[config.mk]
export PLATFORM = ihp-sg13g2
export DESIGN_NAME = ram_arbiter
export DESIGN_NICKNAME = d
export VERILOG_FILES = /design/src/rtl/ram_arbiter.sv
export SDC_FILE = /design/constraint.sdc
export NUM_CORES = 1
export LEC_CHECK = 0
export ABC_AREA = 1
export BUFFER_PORTS_ARGS = -buffer_cell sg13g2_buf_2
export CORE_MARGIN = 25
export CORE_UTILIZATION = 50
export CTS_CLUSTER_SIZE = 7
export DETAILED_ROUTE_END_ITERATION = 8
export HOLD_SLACK_MARGIN = 0.15
export PLACE_DENSITY = 0.83
export SLEW_MARGIN = 20
export SYNTH_ARGS = -nofsm -noshare
export SYNTH_HDL_FRONTEND = slang
export SYNTH_SLANG_ARGS = --single-unit
[constraint.sdc]
create_clock -name clk -period 1.3 [get_ports clk]
set_input_delay 0.13 -clock clk [delete_from_list [all_inputs] [get_ports clk]]
set_output_delay 0.13 -clock clk [all_outputs]
set_load 0.01 [all_outputs]
[src/rtl/ram_arbiter.sv]
// Two-port (IF / MEM) arbiter sequencing one access at a time into the shared RAM.
// Define RAM_ARB_RR_EN for round-robin tie-breaking; otherwise MEM has fixed priority.
module ram_arbiter #(
  parameter int AW = 64,
  parameter int DW = 64
) (
  input  logic          clk,
  input  logic          rst,
  // instruction-fetch port (read only)
  input  logic          if_req_valid_i,
  output logic          if_req_ready_o,
  input  logic [AW-1:0] if_addr_i,
  output logic          if_rsp_valid_o,
  input  logic          if_rsp_ready_i,
  output logic [31:0]   if_rsp_inst_o,
  // load/store port
  input  logic          mem_req_valid_i,
  output logic          mem_req_ready_o,
  input  logic          mem_we_i,
  input  logic [AW-1:0] mem_addr_i,
  input  logic [DW-1:0] mem_wdata_i,
  input  logic [DW-1:0] mem_wmask_i,
  output logic          mem_rsp_valid_o,
  input  logic          mem_rsp_ready_i,
  output logic [DW-1:0] mem_rdata_o,
  // shared RAM
  output logic          ram_ren_o,
  output logic          ram_wen_o,
  output logic [AW-1:0] ram_raddr_o,
  output logic [AW-1:0] ram_waddr_o,
  output logic [DW-1:0] ram_wdata_o,
  output logic [DW-1:0] ram_wmask_o,
  input  logic [DW-1:0] ram_rdata_i
);

  typedef enum logic [1:0] {IDLE, ACCESS, RESP} state_e;

  state_e        state_q;
  logic          lg_mem_q;      // last serviced port: 1 = MEM, 0 = IF
  logic          own_mem_q;     // port that owns the in-flight transaction
  logic          we_q;
  logic [AW-1:0] addr_q;
  logic [DW-1:0] wdata_q;
  logic [DW-1:0] wmask_q;
  logic          if_valid_q;
  logic          mem_valid_q;
  logic [31:0]   inst_q;
  logic [DW-1:0] rdata_q;

  logic tie_mem;
  logic grant_mem;
  logic idle;
  logic do_rd;
  logic do_wr;

`ifdef RAM_ARB_RR_EN
  assign tie_mem = ~lg_mem_q;
`else
  logic unused_lg;
  assign tie_mem   = 1'b1;
  assign unused_lg = lg_mem_q;
`endif

  // Ready is purely a function of state, last grant and the two request valids.
  assign idle            = (state_q == IDLE) && !rst;
  assign grant_mem       = mem_req_valid_i & (~if_req_valid_i | tie_mem);
  assign mem_req_ready_o = idle & grant_mem;
  assign if_req_ready_o  = idle & if_req_valid_i & ~grant_mem;

  assign do_rd = (state_q == ACCESS) & ~we_q;
  assign do_wr = (state_q == ACCESS) & we_q;

  // Enables are gated with reset so an interrupted ACCESS never commits.
  assign ram_ren_o   = do_rd & ~rst;
  assign ram_wen_o   = do_wr & ~rst;
  assign ram_raddr_o = do_rd ? addr_q  : '0;
  assign ram_waddr_o = do_wr ? addr_q  : '0;
  assign ram_wdata_o = do_wr ? wdata_q : '0;
  assign ram_wmask_o = do_wr ? wmask_q : '0;

  assign if_rsp_valid_o  = if_valid_q;
  assign if_rsp_inst_o   = inst_q;
  assign mem_rsp_valid_o = mem_valid_q;
  assign mem_rdata_o     = rdata_q;

  always_ff @(posedge clk) begin
    if (rst) begin
      state_q     <= IDLE;
      lg_mem_q    <= 1'b0;
      own_mem_q   <= 1'b0;
      we_q        <= 1'b0;
      addr_q      <= '0;
      wdata_q     <= '0;
      wmask_q     <= '0;
      if_valid_q  <= 1'b0;
      mem_valid_q <= 1'b0;
      inst_q      <= '0;
      rdata_q     <= '0;
    end else begin
      case (state_q)
        IDLE: begin
          if (mem_req_ready_o) begin
            own_mem_q <= 1'b1;
            we_q      <= mem_we_i;
            addr_q    <= mem_addr_i;
            wdata_q   <= mem_wdata_i & mem_wmask_i;
            wmask_q   <= mem_wmask_i;
            state_q   <= ACCESS;
          end else if (if_req_ready_o) begin
            own_mem_q <= 1'b0;
            we_q      <= 1'b0;
            addr_q    <= if_addr_i;
            wdata_q   <= '0;
            wmask_q   <= '0;
            state_q   <= ACCESS;
          end
        end
        ACCESS: begin
          lg_mem_q <= own_mem_q;
          if (own_mem_q) begin
            mem_valid_q <= 1'b1;
            rdata_q     <= we_q ? '0 : ram_rdata_i;
          end else begin
            if_valid_q <= 1'b1;
            inst_q     <= ram_rdata_i[31:0];
          end
          state_q <= RESP;
        end
        RESP: begin
          if ((mem_valid_q && mem_rsp_ready_i) || (if_valid_q && if_rsp_ready_i)) begin
            mem_valid_q <= 1'b0;
            if_valid_q  <= 1'b0;
            state_q     <= IDLE;
          end
        end
        default: state_q <= IDLE;
      endcase
    end
  end

endmodule
Word level (Yosys, flattened, before mapping):

Cells that the tools add are included.

* output and inout port bits: 358
* bits in registers: 294
* bits of input ports: 327
* logic and storage cells: 64

* bitwise logic cells: 12
* reduce and logical (&&, ||, !) cells: 14
* muxes and demuxes: 22
* equality and inequality tests: 6

Operators with widths (number)
* 64-bit two-way mux: 10
* 64-bit AND: 1
* 2-bit AND reduction: 4
* 1-bit AND: 7
* 1-bit two-way mux: 6
* 2-bit two-way mux: 3
* 2-bit != test, second input constant: 3
* 2-bit case mux with 3 select lines: 1
* 3-bit AND reduction: 2
* 1-bit NOT: 4
* 1-bit case mux with 2 select lines: 2
* 2-bit nonzero test: 2
* 1-bit logical AND: 3
* 3-bit != test, second input constant: 1
* 2-bit by 1-bit == test with 1-bit output, second input constant: 1
* 2-bit == test, second input constant: 1
* 2-bit logical NOT: 1
* 1-bit logical NOT: 1
* 1-bit logical OR: 1

Longest topological paths before layout:

Gate-level depths: netlist (run 1).

* word-level depth: 7
* gate-level depth with buffers: 10
* gate-level depth less buffers: 6

Worst setup path after synthesis (run 1):

OpenSTA, ideal clock, no wires.

* path type: reg2reg
* from: register state_q[0]
* to: register rdata_q[41], in the netlist mem_rdata_o[41]
* required time: 1174 ps
* period minus slack after synthesis: 985 ps
* path slack: 315 ps
* arrival: 859 ps
* cell stages (with the launch flop): 9
* library setup time: 126 ps
* buffers on the path: 3
* path through: dfrbpq_1 > nor2b_2 > nand2b_1 > buf_1 > nor2_1 > buf_4 > buf_4 > nand2_1 > a21oi_1

* cells in the longest elaborated chain, start to end: 2

RTL lines
* from (decl): RTL line 38 `state_e state_q;`
* from (signal assigned): RTL line 88 `state_q <= IDLE;`
* from (signal assigned): RTL line 108 `state_q <= ACCESS;`
* from (signal assigned): RTL line 115 `state_q <= ACCESS;`
* 2-bit by 1-bit == test with 1-bit output
* 2-bit AND reduction (no line)
* to (signal assigned): RTL line 122 `rdata_q <= we_q ? '0 : ram_rdata_i;`
* to (decl): RTL line 48 `logic [DW-1:0] rdata_q;`

No other way between the ends.
A chain may end at the register's enable or synchronous reset.

Final worst setup path (run 1):

* from: register state_q[1]
* to: register mem_valid_q, in the netlist mem_rsp_valid_o

* cells in the longest elaborated chain, start to end: 3
* elaborated cells between the ends (all ways): 7
* classes of those cells: eq/ne (4); mux (1); reduce/logical (2)

RTL lines
* 2-bit by 1-bit == test with 1-bit output or 2-bit == test (tied branches)
* 2-bit != test (no line) or 2-bit nonzero test (tied branches)
* 3-bit AND reduction (no line)
* to (signal assigned): RTL line 96 `mem_valid_q <= 1'b0;`
* to (signal assigned): RTL line 121 `mem_valid_q <= 1'b1;`
* to (signal assigned): RTL line 131 `mem_valid_q <= 1'b0;`
* to (decl): RTL line 46 `logic mem_valid_q;`

Several ways; a longest one is shown, not always the timed one.

==> results.json, run 1 <==
{
  "vias": 24240,
  "cap_violations": 0,
  "outcome": "finished with violations",
  "worst_setup_path_start_kind": "register",
  "ys_ff_latch": 294,
  "p_seq_share_pct": 48.2,
  "finalHoldViolations": 0,
  "syn2layout_area_growth_pct": 83.49,
  "worstSetupPathType": "reg -> reg",
  "syn_inst": 1936,
  "reg2reg_depth": 7,
  "cellLeakagePower_nw": 912.2,
  "internal_power_mw": 21.17,
  "drive_above_1_share_pct": 41.28,
  "worstReg2RegStart": "state_q[1]$_SDFFE_PP0P_",
  "drcViolationCount": 0,
  "fmax_ghz": 0.6689,
  "cts-buffers-inserted": 51,
  "synth.cell_area_mm2": 0.02775,
  "layout_common_cells": "719 x buf_2, 460 x nand2_1, 318 x dlygate4sd3_1",
  "ant_nets": 0,
  "die_area_mm2": 0.08156,
  "gr-max-usage-layer": "Metal2",
  "cp_max_fo": 4,
  "antenna_found_initial": 0,
  "hp-class": "in -> reg",
  "dp_slack_ns": -0.03074,
  "grt_max_degree": 9,
  "clock_skew_ns": 0.01184,
  "die_h_um": 285.6,
  "powerDensity_mw_per_mm2": 537.9,
  "rsz0062_at_grt": "true",
  "firstDrtPassIters": 5,
  "drv_fanout": 0,
  "grt_pass1_wl_um": 180900,
  "cp.required_ns": 1.50,
  "min_path_cells": 4,
  "drt_wl_total_um": 158100,
  "ys_seq_area_share_pct": 51.90,
  "place.gp.congestion": 0.6579,
  "core_area_mm2": 0.05412,
  "layout.nets": 3792,
  "routedWlPerCell_um": 45.56,
  "violations": "negative setup slack",
  "slew_violations": 0,
  "clock-sinks": 294,
  "tightest_slew_ns": 0.3121,
  "min_period_ns": 1.495,
  "tns_ns": -33.21,
  "p_comb_share_pct": 18.4,
  "finalSetupViolations": 454,
  "fin_ws_ns": -0.1950,
  "switching_share_pct": 22.70,
  "clock_path_buffers": 3,
  "use_metal4_pct": 4.683,
  "crit_start": "state_q[1]$_SDFFE_PP0P_",
  "globalRoutemetal3Util_pct": 27.56,
  "htreeDepth": 3,
  "ys_types": 21,
  "power_switching_mw": 6.219,
  "cts_tree": "built",
  "num_antenna_cells": 0,
  "use_metal2_pct": 49.95,
  "die_w_um": 285.6,
  "layout_commonest_cell": "buf_2",
  "ff2ff_setup_slack_ns": -0.20,
  "ios": 685,
  "grt_usage_pct": 19.88,
  "syn_area_per_cell_um2": 14.33,
  "num-fill-cells": 818,
  "via_per_inst": 6.988,
  "critPathCaptureType": "register",
  "clk_latency_ns": 0.33,
  "grt-ovfl-total": 0,
  "cts-root-buf": "buf_8",
  "port_buffers": 684,
  "fin_crit_sh_pct": 115.0,
  "rows": 61,
  "grt_pass1_vias": 20990,
  "relSlewSlack_pct": 87.55,
  "start_util_pct": 51.27,
  "r2r-end": "mem_rsp_valid_o$_SDFFE_PP0P_",
  "drt_iter0_markers": 3746,
  "yosys_warnings": 1,
  "p_clk_share_pct": 33.5,
  "dpl.hpwl_um": 76560,
  "tapCellCount": 0,
  "crit_path_end": "mem_rsp_valid_o$_SDFFE_PP0P_",
  "vdd_drop_max_uv": 11370,
  "clk_pin_slew_ns": 0.03,
  "arrival_ns": 1.69
}
[registers in the layout, indices dropped and copies added, names as in the netlist]
signal / flops
we_q: 1
state_q: 2
mem_rdata_o: 64
addr_q: 64
wdata_q: 64
own_mem_q: 1
wmask_q: 64
if_rsp_inst_o: 32
mem_rsp_valid_o: 1
if_rsp_valid_o: 1
[worst min path at each step]
stage                                   start                        endpoint  slack [ns]
6_report                      mem_req_valid_i         state_q[0]$_SDFFE_PP0P_        0.20
5_1_grt                       mem_req_valid_i         state_q[0]$_SDFFE_PP0P_        0.18
4_1_cts                        mem_addr_i[17]         addr_q[17]$_SDFFE_PP0P_        0.17
3_5_place_dp    if_rsp_inst_o[7]$_SDFFE_PP0P_   if_rsp_inst_o[7]$_SDFFE_PP0P_        0.28
3_3_place_gp   if_rsp_inst_o[12]$_SDFFE_PP0P_  if_rsp_inst_o[12]$_SDFFE_PP0P_        0.28
2_1_floorplan                  ram_rdata_i[0]     mem_rdata_o[0]$_SDFFE_PP0P_        0.24
[per-layer routing]
metal / wire [um] / part of all wire (%)
Metal3: 60370 / 38
Metal2: 65350 / 41
Metal4: 30680 / 19
Metal5: 1648 / 1.0
[worst max-delay path: stages, from the launching register on]
cell,delay (ns)
dfrbpq_2,0.21
buf_1,0.09
inv_1,0.04
nor2_1,0.14
nand3_1,0.16
dlygate4sd3_1,0.46
a21oi_1,0.15
and2_1,0.13
[area by class of cell]
class	instances	area [um2]	area share (%)
clock buffers	57	2390	4.693
flip-flops and latches	294	14410	28.29
multi-input cells	1375	13300	26.12
inverters	103	567.9	1.115
tie cells	294	2134	4.191
repair buffers	1346	18120	35.58
[per-stage QoR]
step | utilization (%) | hold slack (ns) | total power, mW | cell area (um2) | cells
floorplan | - | 0.2399 | 14.54 | 29880 | 2229
global placement | 68.57 | 0.2759 | 15.69 | 37110 | 3032
detailed placement | 68.60 | 0.2786 | 15.77 | 37130 | 3034
CTS | 85.65 | 0.1665 | 25.22 | 46360 | 3440
global route | 94.08 | 0.1799 | 27.70 | 50920 | 3469
finish | 94.08 | 0.2001 | 27.39 | 50920 | 3469
[repair_timing]
action / 4_1_cts / 5_1_grt
endpoints found under the hold margin: 292 / 0
pin swaps: 3 / 71
setup buffers: 27 / 43
cloned: 0 / 0
endpoints found under the setup margin: 267 / 493
hold buffers: 322 / 0
gates resized for setup: 212 / 661
[cell usage after synthesis]
| master | count | area [um2] |
|---|---|---|
| nor2b_2 | 1 | 12.70 |
| buf_2 | 52 | 471.7 |
| nor2b_1 | 192 | 1742 |
| and2_1 | 2 | 18.14 |
| nand2b_1 | 3 | 27.22 |
| buf_1 | 90 | 653.2 |
| inv_2 | 1 | 7.258 |
| dfrbpq_1 | 294 | 14400 |
| a21oi_2 | 1 | 14.52 |
| buf_4 | 16 | 232.2 |
| nand2_1 | 586 | 4253 |
| o21ai_1 | 33 | 299.4 |
| tiehi | 1 | 7.258 |
| buf_8 | 5 | 117.9 |
| nor2_1 | 198 | 1437 |
| nand4_1 | 128 | 1393 |
| a21oi_1 | 227 | 2059 |
| nor3_2 | 1 | 16.33 |
| nand2_2 | 1 | 10.89 |
| inv_1 | 102 | 555.2 |
| nand3_1 | 2 | 18.14 |
[power groups by stage]
stage	combinational, mW	clock [mW]	sequential, mW
floorplan	1.37	0	13.2
global placement	2.52	0	13.2
detailed placement	2.59	0	13.2
CTS	3.42	8.70	13.1
global route	5.16	9.34	13.2
finish	5.03	9.17	13.2
[cells by family after synthesis]
kind of cell,after synthesis,share of synthesized area [%]
compound gates,261,8.552
flops,294,51.90
simple gates,1114,32.18
other cells,1,0.02615
buf+inv,266,7.343
No activity file was read; power rests on OpenSTA's default activity.
==> inputs of run 2 (changes only) <==
ABC_AREA = default   (was 1)
PLACE_DENSITY = 0.84   (was 0.83)
==> run 2 against run 1 <==
The run still ends with negative setup slack unresolved; first-iteration DRC count decreased by 2.6%; cell area down 5.8%; clock power increased by 0.7%; utilization fell by 2.3 points; power fell by 3.3%; hold slack lost 0.033 ns; synthesized cell count decreased by 17%; count of clock-buffer cells in the layout unchanged; final cell count shrank 11%; synthesized area down 3.7%; via count fell by 8.1%; critical path type unchanged; largest cell class unchanged.
==> results.json, run 2 <==
{
  "cap_violations": 0,
  "clk_latency_ns": 0.33,
  "cts_tree": "built",
  "fin_ws_ns": -0.2923,
  "vias": 22270,
  "drive_above_1_share_pct": 36.45,
  "layout_common_cells": "697 x buf_2, 324 x dlygate4sd3_1, 294 x tiehi",
  "violations": "negative setup slack",
  "place.gp.congestion": 0.6446,
  "dpl.hpwl_um": 72620,
  "synth_commonest_cells": "294 x dfrbpq_1, 290 x a21oi_1, 260 x and2_1, 259 x nand2_1, 68 x nor2_1",
  "rsz0062_at_grt": "true",
  "ios": 685,
  "cellLeakagePower_nw": 958.7,
  "cp_top_family": "buffers and inverters",
  "grt-ovfl-total": 0,
  "wl_metal2_um": 64440,
  "worstReg2RegStart": "state_q[0]$_SDFFE_PP0P_",
  "grt_pass1_vias": 19150,
  "worst_setup_path_start_kind": "register",
  "power_switching_mw": 5.719,
  "wl_metal4_um": 28270,
  "powerDensity_mw_per_mm2": 552.6,
  "cp.required_ns": 1.49,
  "die_h_um": 281.2,
  "drt_iter0_markers": 3650,
  "vdd_drop_max_uv": 10200,
  "clock-sinks": 294,
  "path_cells": "buf_1 -> buf_8 -> nor3_2 -> nand2_2 -> inv_8 -> buf_16 -> buf_2 -> buf_8 -> buf_1 -> nand3_1 -> a21oi_2",
  "layout_commonest_cell": "buf_2",
  "slowest_stage": "nand3_1",
  "num-fill-cells": 949,
  "grt_usage_pct": 19.57,
  "drt_wl_total_um": 149200,
  "dpl_cell_area_mm2": 0.03527,
  "htreeDepth": 3,
  "yosys_warnings": 1,
  "final_cell_area_mm2": 0.04795,
  "internal_power_mw": 20.78,
  "wl_metal3_um": 54900,
  "start_util_pct": 51.14,
  "relSlewSlack_pct": 89.65,
  "cts-root-buf": "buf_8",
  "grt_pass1_wl_um": 173600,
  "drv_fanout": 0,
  "ant_nets": 0,
  "finalHoldViolations": 0,
  "synthTopCellsByArea": "dfrbpq_1 54%, a21oi_1 9.8%, and2_1 8.8%, nand2_1 7.0%, buf_8 3.6%",
  "finalSetupViolations": 488,
  "hp-class": "in -> reg",
  "fin_crit_sh_pct": 122.5,
  "ys_seq_area_share_pct": 53.91,
  "yosys_most_used_dff": "dfrbpq_1",
  "crit_start": "state_q[0]$_SDFFE_PP0P_",
  "critPathBufInv": 7,
  "clock_skew_ns": 0.02116,
  "hp-start": "mem_addr_i[14]",
  "die_w_um": 281.2,
  "clk_pin_slew_ns": 0.03,
  "area.sequential_mm2": 0.01441,
  "rows": 60,
  "fmax_ghz": 0.6280,
  "firstDrtPassIters": 7,
  "total_power_mw": 26.50,
  "port_buffers": 684,
  "critPathCaptureType": "register",
  "syn_inst": 1599,
  "outcome": "finished with violations",
  "holdWs_ns": 0.1673,
  "worstSetupPathType": "reg -> reg",
  "tightest_slew_ns": 0.2596,
  "syn_area_per_cell_um2": 16.71,
  "p_comb_share_pct": 15.3,
  "layout.nets": 3420,
  "tapCellCount": 0,
  "routedWlPerCell_um": 48.17,
  "p_clk_share_pct": 34.8,
  "switching_share_pct": 21.58,
  "ys_types": 24,
  "clock_path_buffers": 3,
  "synth.largest_area_cell": "dfrbpq_1",
  "cp_max_fo": 6,
  "multi_input_area_mm2": 0.01102,
  "core_area_mm2": 0.05225,
  "arrival_ns": 1.78,
  "cpPeakStageDelay_ns": 0.19,
  "min_period_ns": 1.592,
  "yosysMostFrequentCell": "dfrbpq_1",
  "die_area_mm2": 0.07906,
  "tns_ns": -53.55,
  "p_seq_share_pct": 49.8,
  "ys_ff_latch": 294,
  "cts-buffers-inserted": 51,
  "synth.cell_area_mm2": 0.02672,
  "syn2layout_area_growth_pct": 79.45,
  "via_per_inst": 7.190,
  "drcViolationCount": 0,
  "netlist.area_leader.share_pct": 53.91,
  "slew_violations": 0,
  "antenna_found_initial": 1,
  "grt_max_degree": 9
}
## run 2: cells by family (layout without fill, tap and decap cells)
kind of cell           count (synthesis)  in the layout  synth area share [%]
other                                  1            295               0.02716
DFF                                  294            294                 53.91
buffers and inverters                156           1361                 7.925
AOI/OAI and AO/OA                    423            423                 14.81
and+or+nand+nor                      725            725                 23.33
## run 2: power by group through the flow
stage	registers (mW)	clock network (mW)	logic [mW]
floorplan	13.1	0	1.11
global route	13.2	9.41	4.17
global placement	13.2	0	1.91
detailed placement	13.2	0	1.96
CTS	13.1	8.70	2.77
finish	13.2	9.23	4.06
## run 2: tightest hold or removal path: cells and delay by family
kind	cells	cell delay (ns)
AOI/OAI and AO/OA	2	0.14
and+or+nand+nor	1	0.09
buffers and inverters	1	0.05
## run 2: path summary, 6_finish.rpt
path	end	depth (start not counted)	slack, ns
worst max-delay path	wdata_q[1]$_SDFFE_PP0P_	11	-0.29
worst min-delay path	addr_q[14]$_SDFFE_PP0P_	4	0.17
worst max register to register	wdata_q[1]$_SDFFE_PP0P_	11	-0.29
worst min register to register	mem_rdata_o[22]$_SDFFE_PP0P_	2	0.30
## run 2: final cells by class
class | count | share of cell area (%)
Antenna cell | 1 | 0.01135
Sequential cell | 294 | 30.04
Tie cell | 294 | 4.450
Inverter | 6 | 0.1211
Timing Repair Buffer | 1298 | 37.41
Clock buffer | 57 | 4.983
Multi-Input combinational cell | 1148 | 22.98
## run 2: stage by stage
stage | worst slack (ns) | util [%] | cells
floorplan | 0.2938 | - | 1892
global placement | 0.03607 | 67.50 | 2672
detailed placement | -0.05761 | 67.50 | 2672
CTS | -0.1047 | 84.87 | 3066
global route | -0.3013 | 91.76 | 3098
finish | -0.2923 | 91.76 | 3098
## run 2: per-layer routing
layer / track usage [%] / vias up / part of all wire [%]
Metal5: 0.07719 / - / 1.1
Metal3: 26.49 / 2988 / 37
Metal1: - / 8332 / -
Metal2: 50.50 / 10730 / 43
Metal4: 4.162 / 228 / 19
## run 2: repair_timing
item                       4_1_cts  5_1_grt
setup buffers                   12       36
hold endpoints to repair       293        0
pin swaps                       10      201
setup endpoints to repair      279      480
gates resized for setup        132      457
gates cloned                     0        0
hold buffers                   325        0
==> inputs of run 3 (changes only) <==
BUFFER_PORTS_ARGS = -buffer_cell sg13g2_buf_4   (was -buffer_cell sg13g2_buf_2)
CORE_UTILIZATION = 32   (was 50)
PLACE_DENSITY = 0.58   (was 0.84)
==> run 3 against run 2 <==
Critical path depth decreased by 2; power shrank 0.71%; clock skew down 0.014 ns; cell area is 7.1% higher; first-iteration DRC count decreased by 75%; via count down 25%; die area up 45%; the flow still finishes with violations (negative setup slack); clock power grew 2.3%; register-to-register slack gained 0.30 ns; setup slack better by 0.25 ns; combinational power is 7.9% lower; sequential power barely moved.
==> results.json, run 3 (synthesis results as in run 2) <==
{
  "layout_commonest_cell": "buf_4",
  "clock_path_buffers": 3,
  "htreeDepth": 3,
  "violations": "negative setup slack",
  "routedWlPerCell_um": 33.50,
  "grt_pass1_wl_um": 146000,
  "drt_iter0_markers": 921,
  "antenna_found_initial": 0,
  "cts-root-buf": "buf_16",
  "reg2reg_depth": 14,
  "vias": 16610,
  "clock_skew_ns": 0.006682,
  "tapCellCount": 0,
  "layout.nets": 3426,
  "via_per_inst": 5.352,
  "worstSetupPathType": "reg -> out",
  "cellLeakagePower_nw": 2596,
  "arrival_ns": 1.21,
  "worst_setup_path_start_kind": "register",
  "fin_ws_ns": -0.04350,
  "layout_common_cells": "589 x buf_4, 324 x dlygate4sd3_1, 294 x tiehi",
  "fmax_ghz": 0.7443,
  "die_h_um": 339.0,
  "core_area_mm2": 0.08287,
  "cp.required_ns": 1.17,
  "drcViolationCount": 0,
  "start_util_pct": 32.24,
  "drt_wl_total_um": 104000,
  "globalRoutemetal3Util_pct": 19.01,
  "cts-buffers-inserted": 51,
  "ios": 685,
  "tightest_slew_ns": 0.2175,
  "relSlewSlack_pct": 91.32,
  "grt_pass1_vias": 17640,
  "finalHoldViolations": 0,
  "place.gp.congestion": 0.6273,
  "firstDrtPassIters": 5,
  "dpl.hpwl_um": 80300,
  "die_area_mm2": 0.1149,
  "grt_max_degree": 9,
  "gr-max-usage-layer": "Metal2",
  "num-fill-cells": 4007,
  "num_antenna_cells": 0,
  "hp-class": "in -> reg",
  "powerDensity_mw_per_mm2": 512.4,
  "drv_fanout": 0,
  "min_path_cells": 4,
  "use_metal4_pct": 0.2918,
  "syn2layout_area_growth_pct": 92.16,
  "die_w_um": 339.0,
  "clk_pin_slew_ns": 0.02,
  "vdd_drop_max_uv": 36460,
  "clk_latency_ns": 0.28,
  "holdWs_ns": 0.2016,
  "cap_violations": 0,
  "cp_max_fo": 8,
  "finalSetupViolations": 166,
  "rows": 76,
  "slew_violations": 0,
  "ant_nets": 0,
  "rsz0062_at_grt": "true",
  "clock-sinks": 294,
  "fin_crit_sh_pct": 103.3,
  "drive_above_1_share_pct": 32.00,
  "use_metal2_pct": 26.41,
  "grt-ovfl-total": 0,
  "dp_slack_ns": -0.2446,
  "grt_usage_pct": 11.25,
  "outcome": "finished with violations",
  "port_buffers": 684,
  "min_period_ns": 1.344,
  "cts_tree": "built",
  "critPathCaptureType": "primary output"
}
run 3: cell types whose count changed in the layout (fill, tap and decap cells not counted), sizes merged:
cell         delta
buf             +7
antennanp       -1
dlygate4sd2     -1
run 3: cell type report:
cell class	count	area, um2	share of cell area, %
flip-flops and latches	294	14410	28.06
inverters	6	74.39	0.1449
repair buffers	1304	21760	42.37
clock buffers	57	2586	5.035
tie cells	294	2134	4.155
multi-input cells	1148	10390	20.23
run 3: metal layers:
metal   routed length (um)  vias up
Metal5                   0        -
Metal4                2661        0
Metal3               48160      359
Metal2               53130     7906
Metal1                   -     8342
run 3: through the flow:
step                cells  cell area, um2  TNS [ns]  power (mW)  utilization (%)
detailed placement   2686           39340    -30.27       15.60            47.46
floorplan            1892           28850         0       14.24                -
CTS                  3095           49150    -23.01       25.96            59.30
global route         3103           51350    -36.73       27.03            61.96
global placement     2685           39330    -27.57       15.57            47.46
finish               3103           51350    -2.440       26.31            61.96
run 3: worst max-delay path: stages (launching register included):
cell and delay (ns):
dfrbpq_2 0.18, buf_2 0.08, nor3_2 0.12, buf_1 0.11, nand2_2 0.09, inv_8 0.05
buf_8 0.08, buf_16 0.07, buf_8 0.07, buf_4 0.09
run 3: where the power goes:
group,switching [mW],internal [mW]
registers,0.255,12.9
clock network,3.07,6.36
logic,1.49,2.25
run 3: repair_timing:
action	in CTS	in global routing
hold buffers	324	0
setup buffers	28	15
pin swaps	12	77
endpoints found under the hold margin	290	0
resized for setup	207	251
setup endpoints to repair	434	450
cloned	0	0
run 3: worst paths after layout:
kind	slack [ns]	startpoint	endpoint
max reg2reg	0.01	state_q[0]$_SDFFE_PP0P_	addr_q[14]$_SDFFE_PP0P_
max	-0.04	state_q[0]$_SDFFE_PP0P_	mem_req_ready_o
min	0.20	mem_rsp_ready_i	state_q[1]$_SDFFE_PP0P_
min reg2reg	0.29	wdata_q[55]$_SDFFE_PP0P_	wdata_q[55]$_SDFFE_PP0P_
